===== config.mk =====
export PLATFORM = asap7
export DESIGN_NAME = memory_access_stage
export DESIGN_NICKNAME = d
export VERILOG_FILES = /design/src/rtl/memory_access_stage_pkg.sv /design/src/rtl/memory_access_stage_lsu_align.sv /design/src/rtl/memory_access_stage.sv
export SDC_FILE = /design/constraint.sdc
export NUM_CORES = 1
export LEC_CHECK = 0
export BUFFER_PORTS_ARGS = -buffer_cell BUFx2_ASAP7_75t_R
export CAP_MARGIN = 20
export CORE_MARGIN = 1
export CORE_UTILIZATION = 50
export CORNER = TC
export DETAILED_ROUTE_END_ITERATION = 7
export PLACE_DENSITY = 0.83
export SLEW_MARGIN = 0
export SYNTH_ARGS = -nofsm -noshare
export SYNTH_HDL_FRONTEND = slang
export SYNTH_SLANG_ARGS = --single-unit

===== constraint.sdc =====
# times in ps, capacitances in fF
create_clock -name clk -period 710 [get_ports clk]
set_input_delay 71 -clock clk [delete_from_list [all_inputs] [get_ports clk]]
set_output_delay 71 -clock clk [all_outputs]
set_load 1 [all_outputs]

===== src/rtl/memory_access_stage_pkg.sv =====
// Shared types and constants for the MEM stage and its byte-lane aligner.
package memory_access_stage_pkg;

  localparam int unsigned BE_W = 32'd4;

  typedef enum logic [1:0] {
    MS_IDLE = 2'd0,
    MS_REQ  = 2'd1,
    MS_RESP = 2'd2
  } mem_state_e;

  typedef enum logic [1:0] {
    WB_SEL_ALU = 2'd0,
    WB_SEL_MEM = 2'd1,
    WB_SEL_PC4 = 2'd2
  } wb_sel_e;

  localparam logic [2:0] F3_B  = 3'b000;
  localparam logic [2:0] F3_H  = 3'b001;
  localparam logic [2:0] F3_W  = 3'b010;
  localparam logic [2:0] F3_BU = 3'b100;
  localparam logic [2:0] F3_HU = 3'b101;

endpackage


===== src/rtl/memory_access_stage_lsu_align.sv =====
// Combinational byte-lane aligner: store enables/data, load extraction and
// extension, and the alignment/size legality check.
module lsu_align
  import memory_access_stage_pkg::*;
(
  input  logic [1:0]      addr_lo,
  input  logic [2:0]      funct3,
  input  logic [31:0]     rs2,
  input  logic [31:0]     rdata,
  output logic [BE_W-1:0] be,
  output logic [31:0]     wdata,
  output logic [31:0]     load_ext,
  output logic            misaligned
);

  logic [7:0]  byte_s;
  logic [15:0] half_s;

  // Pick the addressed byte/half out of the read word.
  always_comb begin
    byte_s = rdata[{addr_lo, 3'b000} +: 8];
    half_s = rdata[{addr_lo[1], 4'b0000} +: 16];
  end

  // Decode size/sign into lane enables, replicated store data and extended load data.
  always_comb begin
    be         = 4'b0000;
    wdata      = 32'd0;
    load_ext   = 32'd0;
    misaligned = 1'b1;
    case (funct3)
      F3_B: begin
        be         = 4'b0001 << addr_lo;
        wdata      = {4{rs2[7:0]}};
        load_ext   = {{24{byte_s[7]}}, byte_s};
        misaligned = 1'b0;
      end
      F3_BU: begin
        be         = 4'b0001 << addr_lo;
        wdata      = {4{rs2[7:0]}};
        load_ext   = {24'd0, byte_s};
        misaligned = 1'b0;
      end
      F3_H: begin
        be         = 4'b0011 << {addr_lo[1], 1'b0};
        wdata      = {2{rs2[15:0]}};
        load_ext   = {{16{half_s[15]}}, half_s};
        misaligned = addr_lo[0];
      end
      F3_HU: begin
        be         = 4'b0011 << {addr_lo[1], 1'b0};
        wdata      = {2{rs2[15:0]}};
        load_ext   = {16'd0, half_s};
        misaligned = addr_lo[0];
      end
      F3_W: begin
        be         = 4'b1111;
        wdata      = rs2;
        load_ext   = rdata;
        misaligned = |addr_lo;
      end
      default: begin
        be         = 4'b0000;
        wdata      = 32'd0;
        load_ext   = 32'd0;
        misaligned = 1'b1;
      end
    endcase
  end

endmodule


===== src/rtl/memory_access_stage.sv =====
// MEM stage: drives the req/gnt/rvalid data port, stalls upstream while an
// access is outstanding and registers the MEM/WB payload.
module memory_access_stage
  import memory_access_stage_pkg::*;
#(
  parameter int DATA_WIDTH = 32,
  parameter int REG_ADDR_W = 5
) (
  input  logic                  clk,
  input  logic                  rst,
  input  logic                  MEM_valid_i,
  input  logic                  MEM_MemRead_i,
  input  logic                  MEM_MemWrite_i,
  input  logic [2:0]            MEM_funct3_i,
  input  logic [DATA_WIDTH-1:0] MEM_alu_result_i,
  input  logic [DATA_WIDTH-1:0] MEM_rs2_data_i,
  input  wb_sel_e               MEM_WBSel_i,
  input  logic                  MEM_RegWrite_i,
  input  logic [REG_ADDR_W-1:0] MEM_rd_addr_i,
  input  logic [DATA_WIDTH-1:0] MEM_pc_plus4_i,
  output logic                  MEM_stall_o,
  output logic                  dmem_req_o,
  output logic                  dmem_we_o,
  output logic [DATA_WIDTH-1:0] dmem_addr_o,
  output logic [DATA_WIDTH-1:0] dmem_wdata_o,
  output logic [BE_W-1:0]       dmem_be_o,
  input  logic                  dmem_gnt_i,
  input  logic                  dmem_rvalid_i,
  input  logic [DATA_WIDTH-1:0] dmem_rdata_i,
  output logic                  WB_valid_o,
  output logic                  WB_RegWrite_o,
  output logic [REG_ADDR_W-1:0] WB_rd_addr_o,
  output wb_sel_e               WB_WBSel_o,
  output logic [DATA_WIDTH-1:0] WB_alu_result_o,
  output logic [DATA_WIDTH-1:0] WB_rd_data_o,
  output logic [DATA_WIDTH-1:0] WB_pc_plus4_o,
  output logic                  WB_misaligned_o
);

  mem_state_e            state_r;
  mem_state_e            state_next_s;
  logic                  is_load_s;
  logic                  is_store_s;
  logic                  mem_op_s;
  logic                  access_s;
  logic                  misaligned_op_s;
  logic                  req_s;
  logic                  complete_s;
  logic                  stall_s;
  logic [BE_W-1:0]       be_s;
  logic [DATA_WIDTH-1:0] wdata_s;
  logic [DATA_WIDTH-1:0] load_ext_s;
  logic                  misaligned_s;

  lsu_align u_lsu_align (
    .addr_lo    (MEM_alu_result_i[1:0]),
    .funct3     (MEM_funct3_i),
    .rs2        (MEM_rs2_data_i),
    .rdata      (dmem_rdata_i),
    .be         (be_s),
    .wdata      (wdata_s),
    .load_ext   (load_ext_s),
    .misaligned (misaligned_s)
  );

  // Classify the instruction in MEM; illegal size or alignment suppresses the access.
  always_comb begin
    is_load_s       = MEM_valid_i & MEM_MemRead_i;
    is_store_s      = MEM_valid_i & MEM_MemWrite_i;
    mem_op_s        = is_load_s | is_store_s;
    misaligned_op_s = mem_op_s & misaligned_s;
    access_s        = mem_op_s & ~misaligned_s;
  end

  // FSM state register.
  always_ff @(posedge clk or posedge rst) begin
    if (rst) begin
      state_r <= MS_IDLE;
    end else begin
      state_r <= state_next_s;
    end
  end

  // FSM next state: a load goes to RESP after its grant, a store is done at its grant.
  always_comb begin
    state_next_s = state_r;
    case (state_r)
      MS_IDLE: begin
        if (access_s) begin
          if (dmem_gnt_i) begin
            state_next_s = is_load_s ? MS_RESP : MS_IDLE;
          end else begin
            state_next_s = MS_REQ;
          end
        end else begin
          state_next_s = MS_IDLE;
        end
      end
      MS_REQ: begin
        if (dmem_gnt_i) begin
          state_next_s = is_load_s ? MS_RESP : MS_IDLE;
        end else begin
          state_next_s = MS_REQ;
        end
      end
      MS_RESP: begin
        if (dmem_rvalid_i) begin
          state_next_s = MS_IDLE;
        end else begin
          state_next_s = MS_RESP;
        end
      end
      default: begin
        state_next_s = MS_IDLE;
      end
    endcase
  end

  // FSM outputs: request, completion and stall; reset forces the port quiet at once.
  always_comb begin
    req_s = 1'b0;
    case (state_r)
      MS_IDLE: req_s = access_s;
      MS_REQ:  req_s = 1'b1;
      MS_RESP: req_s = 1'b0;
      default: req_s = 1'b0;
    endcase
    if ((is_store_s & req_s & dmem_gnt_i) ||
        (is_load_s & (state_r == MS_RESP) & dmem_rvalid_i)) begin
      complete_s = 1'b1;
    end else begin
      complete_s = 1'b0;
    end
    stall_s      = access_s & ~complete_s & ~rst;
    MEM_stall_o  = stall_s;
    dmem_req_o   = req_s & ~rst;
    dmem_we_o    = req_s & ~rst & MEM_MemWrite_i;
    dmem_addr_o  = {MEM_alu_result_i[DATA_WIDTH-1:2], 2'b00};
    if (req_s & ~rst) begin
      dmem_be_o    = be_s;
      dmem_wdata_o = wdata_s;
    end else begin
      dmem_be_o    = 4'b0000;
      dmem_wdata_o = 32'd0;
    end
  end

  // MEM/WB register: capture on completion or non-memory op, bubble otherwise.
  always_ff @(posedge clk or posedge rst) begin
    if (rst) begin
      WB_valid_o      <= 1'b0;
      WB_RegWrite_o   <= 1'b0;
      WB_rd_addr_o    <= '0;
      WB_WBSel_o      <= WB_SEL_ALU;
      WB_alu_result_o <= '0;
      WB_rd_data_o    <= '0;
      WB_pc_plus4_o   <= '0;
      WB_misaligned_o <= 1'b0;
    end else if (!MEM_valid_i) begin
      WB_valid_o      <= 1'b0;
      WB_RegWrite_o   <= 1'b0;
      WB_misaligned_o <= 1'b0;
    end else if (misaligned_op_s) begin
      WB_valid_o      <= 1'b1;
      WB_RegWrite_o   <= 1'b0;
      WB_rd_addr_o    <= MEM_rd_addr_i;
      WB_WBSel_o      <= MEM_WBSel_i;
      WB_alu_result_o <= MEM_alu_result_i;
      WB_rd_data_o    <= '0;
      WB_pc_plus4_o   <= MEM_pc_plus4_i;
      WB_misaligned_o <= 1'b1;
    end else if (stall_s) begin
      WB_valid_o      <= 1'b0;
      WB_RegWrite_o   <= 1'b0;
      WB_misaligned_o <= 1'b0;
    end else begin
      WB_valid_o      <= 1'b1;
      WB_RegWrite_o   <= MEM_RegWrite_i;
      WB_rd_addr_o    <= MEM_rd_addr_i;
      WB_WBSel_o      <= MEM_WBSel_i;
      WB_alu_result_o <= MEM_alu_result_i;
      WB_rd_data_o    <= is_load_s ? load_ext_s : '0;
      WB_pc_plus4_o   <= MEM_pc_plus4_i;
      WB_misaligned_o <= 1'b0;
    end
  end

endmodule


# Yosys cells after proc, flatten, opt, wreduce, memory -nomap -nowiden
# Index checks and enable logic that the tools add are counted.
# Widths: inputs -> output; s select.
dict set report word_totals {
  ram_bits 0
  inputBits 146
  romBits 0
  latch_bits 0
  register_bits 108
  elab_cells 75
  mem_count 0
}
dict set report op_classes {
  add_sub_neg 0
  n_reduce_logical 7
  order_cmp 0
  n_shift 4
  bitwise 16
  n_eq_ne 7
  mul 0
  div_mod_pow 0
  mux 32
}
# op n
set op_table {}
lappend op_table {{$mux 32} 8}
lappend op_table {{$pmux 32 s5} 1}
lappend op_table {{$pmux 32 s3} 1}
lappend op_table {{$shiftx 32x6->16} 1}
lappend op_table {{$shiftx 32x6->8} 1}
lappend op_table {{$and 1x1->1} 12}
lappend op_table {{$mux 2} 6}
lappend op_table {{$pmux 4 s3} 1}
lappend op_table {{$mux 5} 2}
lappend op_table {{$mux 1} 9}
lappend op_table {{$eq 3x3->1 const B} 2}
lappend op_table {{$pmux 2 s3} 1}
lappend op_table {{$reduce_or 2->1} 3}
lappend op_table {{$mux 4} 1}
lappend op_table {{$shl 1x2->4 const A} 1}
lappend op_table {{$shl 2x2->4 const A} 1}
lappend op_table {{$eq 3x1->1 const B} 1}
lappend op_table {{$eq 3x2->1 const B} 1}
lappend op_table {{$logic_not 3->1} 1}
lappend op_table {{$not 1->1} 3}
lappend op_table {{$pmux 1 s3} 1}
lappend op_table {{$eq 2x1->1 const B} 1}
lappend op_table {{$eq 2x2->1 const B} 1}
lappend op_table {{$logic_not 2->1} 1}
lappend op_table {{other kinds (5)} 5}

# Longest topological paths before layout
# Gate-level depths: netlist of the first run.
dict set report depth {
  word_depth 16
  depth_mapped 9
  mapped_depth_nobuf 6
}

# By module
# A second synthesis of the first run with hierarchy kept.
dict set report hier_totals {
  cells_unflattened 776
  area_unflattened_um2 101.666
}
# module area_each_um2 cells_each seq_area_each_um2 n_inst
set by_module_without_submodules {}
lappend by_module_without_submodules {memory_access_stage 83.048 586 40.941 1}
lappend by_module_without_submodules {lsu_align 18.619 190 0.000 1}

# Worst setup path before layout of the first run
# OpenSTA, ideal clock, no wires.
dict set report synth_timing {
  kind {input to output}
  start {input port rst}
  end {output port dmem_be_o[1]}
  path_slack_ps 78.4
  t_arrival_ps 560.6
  path_stages 5
  path_cell_list {INVx1 AND3x2 BUFx6f BUFx12f OA21x2}
}
dict set report synth_via {
  elab_chain_len 3
}
# element line_no
set synth_lines {}
lappend synth_lines {{from (decl)} memory_access_stage.sv:10} ;# input logic rst,
lappend synth_lines {{$not 1->1} --}
lappend synth_lines {{$and 1x1->1} --}
lappend synth_lines {{named net dmem_req_o} memory_access_stage.sv:22} ;# output logic dmem_req_o,
lappend synth_lines {{$mux 4} memory_access_stage.sv:139} ;# if (req_s & ~rst) begin
lappend synth_lines {{to (decl)} memory_access_stage.sv:26} ;# output logic [BE_W-1:0] dmem_be_o,
# The timed path passes the listed nets, and every way through them passes these cells.

# Final worst setup path of the first run
dict set report layout_timing {
  start {input port MEM_funct3_i[0]}
  end {output port dmem_wdata_o[9]}
}
dict set report layout_via {
  elab_chain_len 8
  elab_cells_between_ends 14
  classes_between {eq/ne: 4; mux: 4; bitwise: 3; reduce/logical: 3}
}
# element line_no
set layout_lines {}
lappend layout_lines {{from (decl)} memory_access_stage.sv:14} ;# input logic [2:0] MEM_funct3_i,
lappend layout_lines {{$eq 3x3->1, or another cell as far along} memory_access_stage_lsu_align.sv:31} ;# case (funct3)
lappend layout_lines {{$reduce_or 2->1 (no line)} --}
lappend layout_lines {{$pmux 1 s3} memory_access_stage_lsu_align.sv:31}
lappend layout_lines {{$not 1->1} memory_access_stage.sv:72} ;# access_s = mem_op_s & ~misaligned_s;
lappend layout_lines {{$and 1x1->1} memory_access_stage.sv:72}
lappend layout_lines {{$pmux 1 s2} memory_access_stage.sv:122} ;# case (state_r)
lappend layout_lines {{$and 1x1->1} memory_access_stage.sv:139}
lappend layout_lines {{$mux 32 *} memory_access_stage.sv:139}
lappend layout_lines {{to (decl)} memory_access_stage.sv:25} ;# output logic [DATA_WIDTH-1:0] dmem_wdata_o,
# Every way passes the cells marked *; elsewhere a longest branch is shown, timed or not.

==> impl_metrics.toml, run 1 <==
[detailed_routing]
routed_wl_mm = 2.44
antenna_left = 0
wl_m2_um = 841
drtPass1Iterations = 4
drt-initial-drc-count = 269
via_per_inst = 6.71
post-route-drc-count = 0
num_vias = 7892
routed-wl-m4_um = 345
detail_route.wl_per_cell_um = 2.07
m3_length_mm = 1.10

[clocking]
cts_root_buf = "BUFx4"
clockBufferDepth = 2
path_clk_slew_ps = 31
clk_latency_ps = 67
ctsResizeCount = 0
htreeDepth = 3
postCtsHoldBufs = 0
postCtsSetupBuffers = 0
cts_buffers = 9
cts_tree = "built"
cts_sinks = 108

[global_route]
grt_first_pass_wirelength_mm = 3.71
grt_pass1_vias = 7331
grt_use_total_pct = 11.7
grt_start_max_net_pins = 103
gr-total-overflow = 0

[worst_setup_path]
r2r.worst_path.cells = 6
crit_type = "input pin to output port"
crit_slowest_cell = "AND3x2"
r2r_slack_ps = 351
crit_end = "dmem_wdata_o[9]"
required_ps = 639
rr_startpoint = "state_r[1]"
setup.worst_path.start = "MEM_funct3_i[0]"
start_kind = "input pin"
max_stage_delay_ps = 81
cpMostUsedCell = "BUFx2"
timing.rr.end = "WB_pc_plus4_o[16]"
arrival_ps = 386
cp-end-kind = "output port"
crit_chain = "BUFx2, OR4x1, AO21x2, NAND2x2, AND3x2, AND3x1, BUFx2"
worst-path-max-fanout = 38

[place]
port_buffers = 320
dp_hpwl_mm = 1.86
place.gp.congestion = 0.630

[layout]
antenna_cells = 0
nFillCells = 1020
layout-drive-gt1-share_pct = 55.2
area_growth_pct = 29.3
nets = 1218
seq_area_um2 = 40.9
multi_input_comb_area_um2 = 40.8

[die]
die_w_um = 15.7
rows = 50
start_util_pct = 50.8
fp.coreArea_um2 = 184
die_y_um = 15.7
die-area_um2 = 246
pin_count = 323

[power_and_ir_drop]
peakVddDrop_uv = 1170
powerDensity_nw_per_um2 = 3270
leakage_nw = 93.0

[timing]
worst_hold_slack_ps = 17.6
fin_setup_tns_ps = 0
worst_slew_pin_slew_ps = 184
slew_headroom_pct = 42.4
rsz0062_at_grt = "no"
hold_violations = 0
finalSetupViolCount = 0
slew_violations = 0
max_freq_mhz = 2190
fin_skew_ps = 4.79
fin_crit_ps = 457
finalCritPeriodShare_pct = 64.4

[yosys]
ys_types = 37
yosys_warnings = 1
synth_seq_cells = 108
syn_area_um2 = 93.7
ys_seq_area_share_pct = 43.7
synthCells = 708
syn_area_per_cell_um2 = 0.132

[status]
status = "completed"

[run]
drv_cap = 0

[worst_hold_path]
holdCritPathClass = "input pin to register"
## state kept, by name, indices dropped and copies added, names as in the netlist
name             count
state_r              2
WB_pc_plus4_o       32
WB_valid_o           1
WB_misaligned_o      1
WB_rd_data_o        32
WB_rd_addr_o         5
WB_RegWrite_o        1
WB_alu_result_o     32
WB_WBSel_o           2
## synthesized netlist by cell type (all sizes together)
library cell	instances	area [µm²]
AND4	4	0.408
OAI21	1	0.117
INV	120	5.29
AO222	5	0.875
AO32	2	0.233
NAND2	5	0.496
NOR2	4	0.350
TIEHI	1	0.0437
OA211	17	1.98
BUF	80	6.66
AOI21	1	0.117
TIELO	1	0.0437
AO21	55	4.84
AO221	8	1.17
OR3	2	0.175
AND5	1	0.117
AO22	42	5.66
DFFASRHQN	108	40.9
OR2	72	6.30
AND2	54	5.13
AOI211	1	0.175
AO31	2	0.467
OR4	3	0.306
AND3	33	2.90
NOR3	1	0.160
OA21	84	8.57
OA31	1	0.219
## per-layer routing
metal	global-route usage, %	vias to the layer above	part of all wire, %
M1	-	2913	-
M2	25.4	4105	34
M3	22.1	697	45
M4	5.56	177	14
M5	4.62	0	6.1
M6	0	0	0
M7	0	-	0
## power breakdown
group          leakage (nW)  total [mW]  internal (mW)  switching [mW]
combinational          71.9       0.128         0.0656          0.0628
clock                  2.51       0.107         0.0467          0.0604
sequential             18.6       0.161          0.156         0.00473
total                  93.0       0.396          0.268           0.128
## stage by stage
stage               setup slack (ps)  total power, mW  cell area (µm²)  utilization (%)  std cells
global route                     248            0.410              121             65.7       1177
global placement                 269            0.291              118             64.2       1159
finish                           253            0.396              121             65.7       1177
detailed placement               263            0.292              118             64.2       1159
floorplan                       78.4            0.252             98.5                -        816
CTS                              263            0.396              121             65.4       1175
## final cells by class
class	count	area share, %
Sequential cell	108	33.8
Multi-Input combinational cell	398	33.6
Timing Repair Buffer	325	20.0
Inverter	120	4.39
Tie cell	110	3.97
Tap cell	100	2.41
Clock buffer	13	1.38
Clock inverter	3	0.409
## cell families after synthesis
kind of cell	Yosys count	share of synthesized area, %
other cells	2	0.0933
buf+inv	200	12.8
compound gates	219	26.0
simple gates	179	17.4
flops	108	43.7
## layout by cell type (no fill, tap or decap), types with 2 or more instances in the layout
cell and instances:
TIELOx1 2, NAND2x1 4, INVx2 3, BUFx10 2, BUFx2 320, OA21x2 84
AO21x2 2, BUFx4 9, AND4x1 4, AO32x1 2, OR2x2 72, BUFx16f 2
AND2x2 47, AND3x1 32, AO221x1 8, AO222x2 5, OR4x1 3, INVx3 2
OR3x1 2, DFFASRHQNx1 108, OA211x2 17, TIEHIx1 108, INVx1 116, AND2x4 7
BUFx3 2, AO22x1 32, BUFx8 2, AO22x2 10, AO31x2 2, NOR2x1 4
AO21x1 53
## how the worst min path moves through the flow
stage	to	cells after the start	slack, ps	start
after floorplan	WB_rd_data_o[12]	2	72	WB_rd_data_o[12]
after global placement	WB_rd_data_o[8]	2	70	WB_rd_data_o[8]
after detailed placement	WB_rd_data_o[12]	2	71	WB_rd_data_o[12]
after CTS	WB_RegWrite_o	3	15	MEM_RegWrite_i
after global routing	WB_RegWrite_o	3	13	MEM_RegWrite_i
final	WB_RegWrite_o	3	18	MEM_RegWrite_i
## worst max-delay path, delay by kind of cell
family                 cells  cell delay (ps)
AOI/OAI and AO/OA          1               35
buffers and inverters      2               59
and+or+nand+nor            4              200
Note: power is estimated with default switching activity, not from simulation.
==> run 2: changes to the inputs <==
--- a/config.mk
+++ b/config.mk
@@ -5,13 +5,14 @@
 export SDC_FILE = /design/constraint.sdc
 export NUM_CORES = 1
 export LEC_CHECK = 0
+export ABC_AREA = 1
 export BUFFER_PORTS_ARGS = -buffer_cell BUFx2_ASAP7_75t_R
 export CAP_MARGIN = 20
 export CORE_MARGIN = 1
-export CORE_UTILIZATION = 50
+export CORE_UTILIZATION = 46
 export CORNER = TC
 export DETAILED_ROUTE_END_ITERATION = 7
-export PLACE_DENSITY = 0.83
+export PLACE_DENSITY = 0.79
 export SLEW_MARGIN = 0
 export SYNTH_ARGS = -nofsm -noshare
 export SYNTH_HDL_FRONTEND = slang
==> constraint.sdc (replaced) <==
# times in ps, capacitances in fF
create_clock -name clk -period 380 [get_ports clk]
set_input_delay 38 -clock clk [delete_from_list [all_inputs] [get_ports clk]]
set_output_delay 38 -clock clk [all_outputs]
set_load 1 [all_outputs]
==> impl_metrics.toml, run 2 <==
[status]
status = "completed"

[worst_setup_path]
max_stage_delay_ps = 68
required_ps = 342
crit_type = "register to output port"
crit_chain = "INVx1, NAND2x1, OA21x2, NAND2x1, AOI21x1, BUFx10, BUFx2"
crit_slowest_cell = "DFFASRHQNx1"
cpMostUsedCell = "NAND2x1"
arrival_ps = 326
timing.critical_path.buf_inv = 3
worst-path-max-fanout = 35
path_delay_family = "buffers and inverters"
cp-end-kind = "output port"
start_kind = "register"

[timing]
rsz0062_at_grt = "no"
finalSetupViolCount = 0
max_freq_mhz = 2740
fin_crit_ps = 364
worst_slew_pin_slew_ps = 309
slew_violations = 0
hold_violations = 0
fin_ws_ps = 15.6
finalCritPeriodShare_pct = 95.9
fin_skew_ps = 5.12
slew_headroom_pct = 3.44
fin_setup_tns_ps = 0

[power_and_ir_drop]
leakage_nw = 103
peakVddDrop_uv = 2040
powerDensity_nw_per_um2 = 5200
p_total_mw = 0.746

[worst_hold_path]
holdCritPathClass = "input pin to register"

[detailed_routing]
detail_route.wl_per_cell_um = 1.99
routed_wl_mm = 2.88
drt-initial-drc-count = 178
via_per_inst = 6.42
num_vias = 9298
post-route-drc-count = 0
antenna_left = 0
drtPass1Iterations = 4

[yosys]
yosysTopAreaCellShare_pct = 38.1
ys_seq_area_share_pct = 38.1
ys_types = 25
yosys_warnings = 1
syn_area_um2 = 108
synth_top_cell_by_area = "DFFASRHQNx1"
synth_common_cells = "NAND2x1, INVx1, OAI21x1, DFFASRHQNx1, BUFx2"
synth_seq_cells = 108
syn_area_per_cell_um2 = 0.126
yosys-top-cells-area = "DFFASRHQNx1, NAND2x1, OAI21x1"
synthCells = 851
synthFlopType = "DFFASRHQNx1"
async_flop_share_pct = 100
yosysMostFrequentCell = "NAND2x1"

[clocking]
clk_latency_ps = 68
clockBufferDepth = 2
path_clk_slew_ps = 36
cts_root_buf = "BUFx4"
cts_tree = "built"
cts_sinks = 108
htreeDepth = 3
cts_buffers = 9

[run]
drv_cap = 0

[die]
start_util_pct = 46.7
rows = 56
pin_count = 323
die-area_um2 = 299
die_w_um = 17.3
die_y_um = 17.3
fp.coreArea_um2 = 230

[layout]
nFillCells = 1217
mostFrequentLayoutCell = "BUFx2"
layout-drive-gt1-share_pct = 38.6
reg_top3 = "WB_alu_result_o: 32 flops, WB_pc_plus4_o: 32 flops, WB_rd_data_o: 32 flops"
area_growth_pct = 33.4
nets = 1478
antenna_cells = 0
final_core_util_pct = 62.3
final_cell_mix = "BUFx2, NAND2x1, INVx1, OAI21x1"

[global_route]
gr-total-overflow = 0
grt_start_max_net_pins = 119
grt_use_total_pct = 11.4
grt_pass1_vias = 8637
grt_first_pass_wirelength_mm = 4.42

[place]
place.gp.congestion = 0.598
dp_hpwl_mm = 2.08
place_ws_ps = 46.9
port_buffers = 320
==> run 2: layer usage <==
metal | GRT usage, % | wire length [µm]
M2 | 24.7 | 960
M3 | 22.3 | 1370
M5 | 4.41 | 165
M7 | 0 | 0
M6 | 0 | 0
M4 | 4.88 | 383
==> run 2: repair_timing <==
item | in CTS | in global routing
setup buffers | 0 | 1
endpoints found under the hold margin | 72 | 26
hold buffers | 85 | 26
setup endpoints to repair | 0 | 1
resized for setup | 0 | 2
==> run 2: layout make-up <==
type	instances	area [µm²]	share of cell area (%)
tap	112	3.27	2.28
clock buffer	12	1.37	0.956
clock inverter	4	0.569	0.397
timing repair buffer	450	33.9	23.6
inverter	126	5.61	3.91
sequential	108	40.9	28.6
tie	110	4.81	3.36
multi-input combinational	527	52.9	36.9
==> run 2: tightest hold or removal path: cells and delay by family <==
kind                   cells  cell delay, ps
AND/OR/NAND/NOR            2              20
buffers and inverters      2              34
==> run 2: kinds of logic (layout without fill, tap and decap cells) <==
logic type	Yosys count	after routing	share of synthesized area [%]
AOI/OAI and AO/OA	208	208	22.3
and+or+nand+nor	319	319	27.0
DFF	108	108	38.1
other	2	110	0.0814
buffers and inverters	214	592	12.6
==> run 2: worst paths after layout <==
| kind | to | from | slack [ps] | cells past startpoint |
|---|---|---|---|---|
| worst max-delay path | MEM_stall_o | state_r[1] | 16 | 7 |
| worst min-delay path | WB_alu_result_o[18] | MEM_alu_result_i[18] | 0.8 | 4 |
| worst max register to register | WB_pc_plus4_o[19] | state_r[1] | 53 | 9 |
| worst min register to register | WB_alu_result_o[23] | WB_alu_result_o[23] | 64 | 3 |
| max in group asynchronous | WB_rd_data_o[6] | rst | 270 | 3 |
| min in group asynchronous | WB_rd_data_o[18] | rst | 4 | 3 |
==> run 2: metrics by stage <==
| step | instances | area [µm²] | hold WS [ps] |
|---|---|---|---|
| global placement | 1321 | 133 | 55.8 |
| floorplan | 959 | 112 | 35.0 |
| CTS | 1422 | 141 | 0.111 |
| detailed placement | 1321 | 133 | 57.1 |
| global route | 1449 | 143 | -0.320 |
| finish | 1449 | 143 | 0.844 |
==> run 2: power by group <==
part           internal, mW  switching, mW
Combinational         0.116          0.161
Clock                0.0711          0.118
Sequential            0.271        0.00872
Total                 0.458          0.288
==> run 3: changes to the inputs <==
--- a/config.mk
+++ b/config.mk
@@ -5,14 +5,13 @@
 export SDC_FILE = /design/constraint.sdc
 export NUM_CORES = 1
 export LEC_CHECK = 0
-export ABC_AREA = 1
 export BUFFER_PORTS_ARGS = -buffer_cell BUFx2_ASAP7_75t_R
 export CAP_MARGIN = 20
 export CORE_MARGIN = 1
-export CORE_UTILIZATION = 46
+export CORE_UTILIZATION = 50
 export CORNER = TC
 export DETAILED_ROUTE_END_ITERATION = 7
-export PLACE_DENSITY = 0.79
+export PLACE_DENSITY = 0.83
 export SLEW_MARGIN = 0
 export SYNTH_ARGS = -nofsm -noshare
 export SYNTH_HDL_FRONTEND = slang
==> constraint.sdc (replaced) <==
# times in ps, capacitances in fF
create_clock -name clk -period 345 [get_ports clk]
set_input_delay 34.5 -clock clk [delete_from_list [all_inputs] [get_ports clk]]
set_output_delay 34.5 -clock clk [all_outputs]
set_load 1 [all_outputs]
==> impl_metrics.toml, run 3 (synthesis gave the netlist of run 1 again) <==
[die]
die-area_um2 = 246
fp.coreArea_um2 = 184
start_util_pct = 50.8
pin_count = 323
die_w_um = 15.7
rows = 50
die_y_um = 15.7

[clocking]
htreeDepth = 3
clockBufferDepth = 2
cts_sinks = 108
cts_tree = "built"
clk_latency_ps = 66
postCtsSetupBuffers = 0
path_clk_slew_ps = 29
ctsResizeCount = 0
cts_root_buf = "BUFx4"
cts_buffers = 9

[place]
place.gp.congestion = 0.621
place_ws_ps = 35.4
dp_hpwl_mm = 1.89
port_buffers = 320
placed_cells_incl_taps = 1170

[timing]
rsz0062_at_grt = "no"
finalSetupViolCount = 0
worst_slew_pin_slew_ps = 246
fin_setup_tns_ps = 0
hold_violations = 0
slew_violations = 0
fin_crit_ps = 330
max_freq_mhz = 3030
worst_hold_slack_ps = 3.41
finalCritPeriodShare_pct = 95.7
fin_skew_ps = 3.60
slew_headroom_pct = 23.2
fin_ws_ps = 14.8

[layout]
antenna_cells = 0
multi_input_comb_area_um2 = 40.8
seq_area_um2 = 40.9
nets = 1303
final_cell_mix = "BUFx2, INVx1, DFFASRHQNx1, TIEHIx1, OA21x2"
final_core_util_pct = 68.9
nFillCells = 967
reg_top3 = "WB_alu_result_o: 32 flops, WB_pc_plus4_o: 32 flops, WB_rd_data_o: 32 flops"
layout.cells.non_filler = 1262
area_growth_pct = 35.6
layout-drive-gt1-share_pct = 58.4
mostFrequentLayoutCell = "BUFx2"

[power_and_ir_drop]
powerDensity_nw_per_um2 = 6440
leakage_nw = 98.5
peakVddDrop_uv = 2640

[global_route]
grt_use_total_pct = 12.1
grt_pass1_vias = 7834
grt_first_pass_wirelength_mm = 3.87
gr-total-overflow = 0
grt_start_max_net_pins = 109

[detailed_routing]
num_vias = 8277
via_per_inst = 6.56
antenna_left = 0
routed-wl-m4_um = 391
routed_wl_mm = 2.55
drtPass1Iterations = 4
wl_m2_um = 835
post-route-drc-count = 0
drt-initial-drc-count = 213
m3_length_mm = 1.17
detail_route.wl_per_cell_um = 2.02

[worst_setup_path]
timing.critical_path.buf_inv = 2
worst-path-max-fanout = 38
arrival_ps = 296
crit_chain = "NAND2x2, AND3x2, BUFx6f, AND3x1, BUFx2"
start_kind = "register"
path_delay_family = "simple AND/OR/NAND/NOR gates"
required_ps = 311
cp-end-kind = "output port"
crit_type = "register to output port"
max_stage_delay_ps = 80
crit_slowest_cell = "DFFASRHQNx1"

[status]
status = "completed"

[run]
drv_cap = 0

[worst_hold_path]
holdCritPathClass = "input pin to register"
-- run 3: cell types whose count changed in the layout (fill, tap and decap cells not counted), moves of 22 or more --
cell,previous run,this run
AO22x1,10,32
AOI21x1,45,1
AO21x1,23,53
AND2x2,22,47
BUFx2,432,398
OR2x2,0,72
OA21x2,8,84
OAI21x1,109,1
NAND2x1,228,4
-- run 3: cell type report --
type / instances / share of cell area (%)
clock buffers: 13 / 1.14
clock inverters: 3 / 0.436
inverters: 120 / 4.19
multi-input cells: 398 / 32.1
flip-flops and latches: 108 / 32.2
well taps: 100 / 2.29
tie cells: 110 / 3.78
repair buffers: 410 / 23.9
-- run 3: routing by layer --
| metal | vias up | part of all wire [%] | track usage, % |
|---|---|---|---|
| M4 | 181 | 15 | 5.58 |
| M2 | 4238 | 33 | 26.0 |
| M5 | 0 | 5.9 | 4.48 |
| M7 | - | 0 | 0 |
| M3 | 775 | 46 | 23.5 |
| M1 | 3083 | - | - |
| M6 | 0 | 0 | 0 |
-- run 3: worst reg2reg max path, delay by kind of cell (launching register included) --
family / cells / stage delay (ps)
and+or+nand+nor: 2 / 100
DFF: 1 / 82
AOI/OAI and AO/OA: 3 / 71
buffers and inverters: 1 / 36
-- run 3: path summary, 6_finish.rpt --
| path | from | endpoint | slack [ps] | depth (start not counted) |
|---|---|---|---|---|
| worst max-delay path | state_r[0] | dmem_wdata_o[9] | 15 | 5 |
| worst min-delay path | dmem_gnt_i | state_r[0] | 3 | 4 |
| worst max register to register | state_r[1] | WB_alu_result_o[6] | 40 | 6 |
| worst min register to register | WB_rd_data_o[14] | WB_rd_data_o[14] | 69 | 2 |
| max in group asynchronous | rst | WB_rd_data_o[8] | 247 | 4 |
| min in group asynchronous | rst | state_r[1] | 15 | 4 |
-- run 3: where the power goes --
part | switching [mW] | internal [mW] | total (mW)
Sequential | 0.0100 | 0.321 | 0.331
Combinational | 0.135 | 0.146 | 0.281
Clock | 0.125 | 0.0810 | 0.206
Total | 0.269 | 0.549 | 0.818
-- run 3: through the flow --
stage,power (mW),area (µm²)
floorplan,0.518,98.5
global placement,0.602,120
detailed placement,0.604,120
CTS,0.816,126
global route,0.846,127
finish,0.818,127
-- run 3: what timing repair did --
| action | in CTS | in global routing |
|---|---|---|
| hold endpoints to repair | 61 | 21 |
| hold buffers | 62 | 14 |
| endpoints found under the setup margin | 0 | 0 |
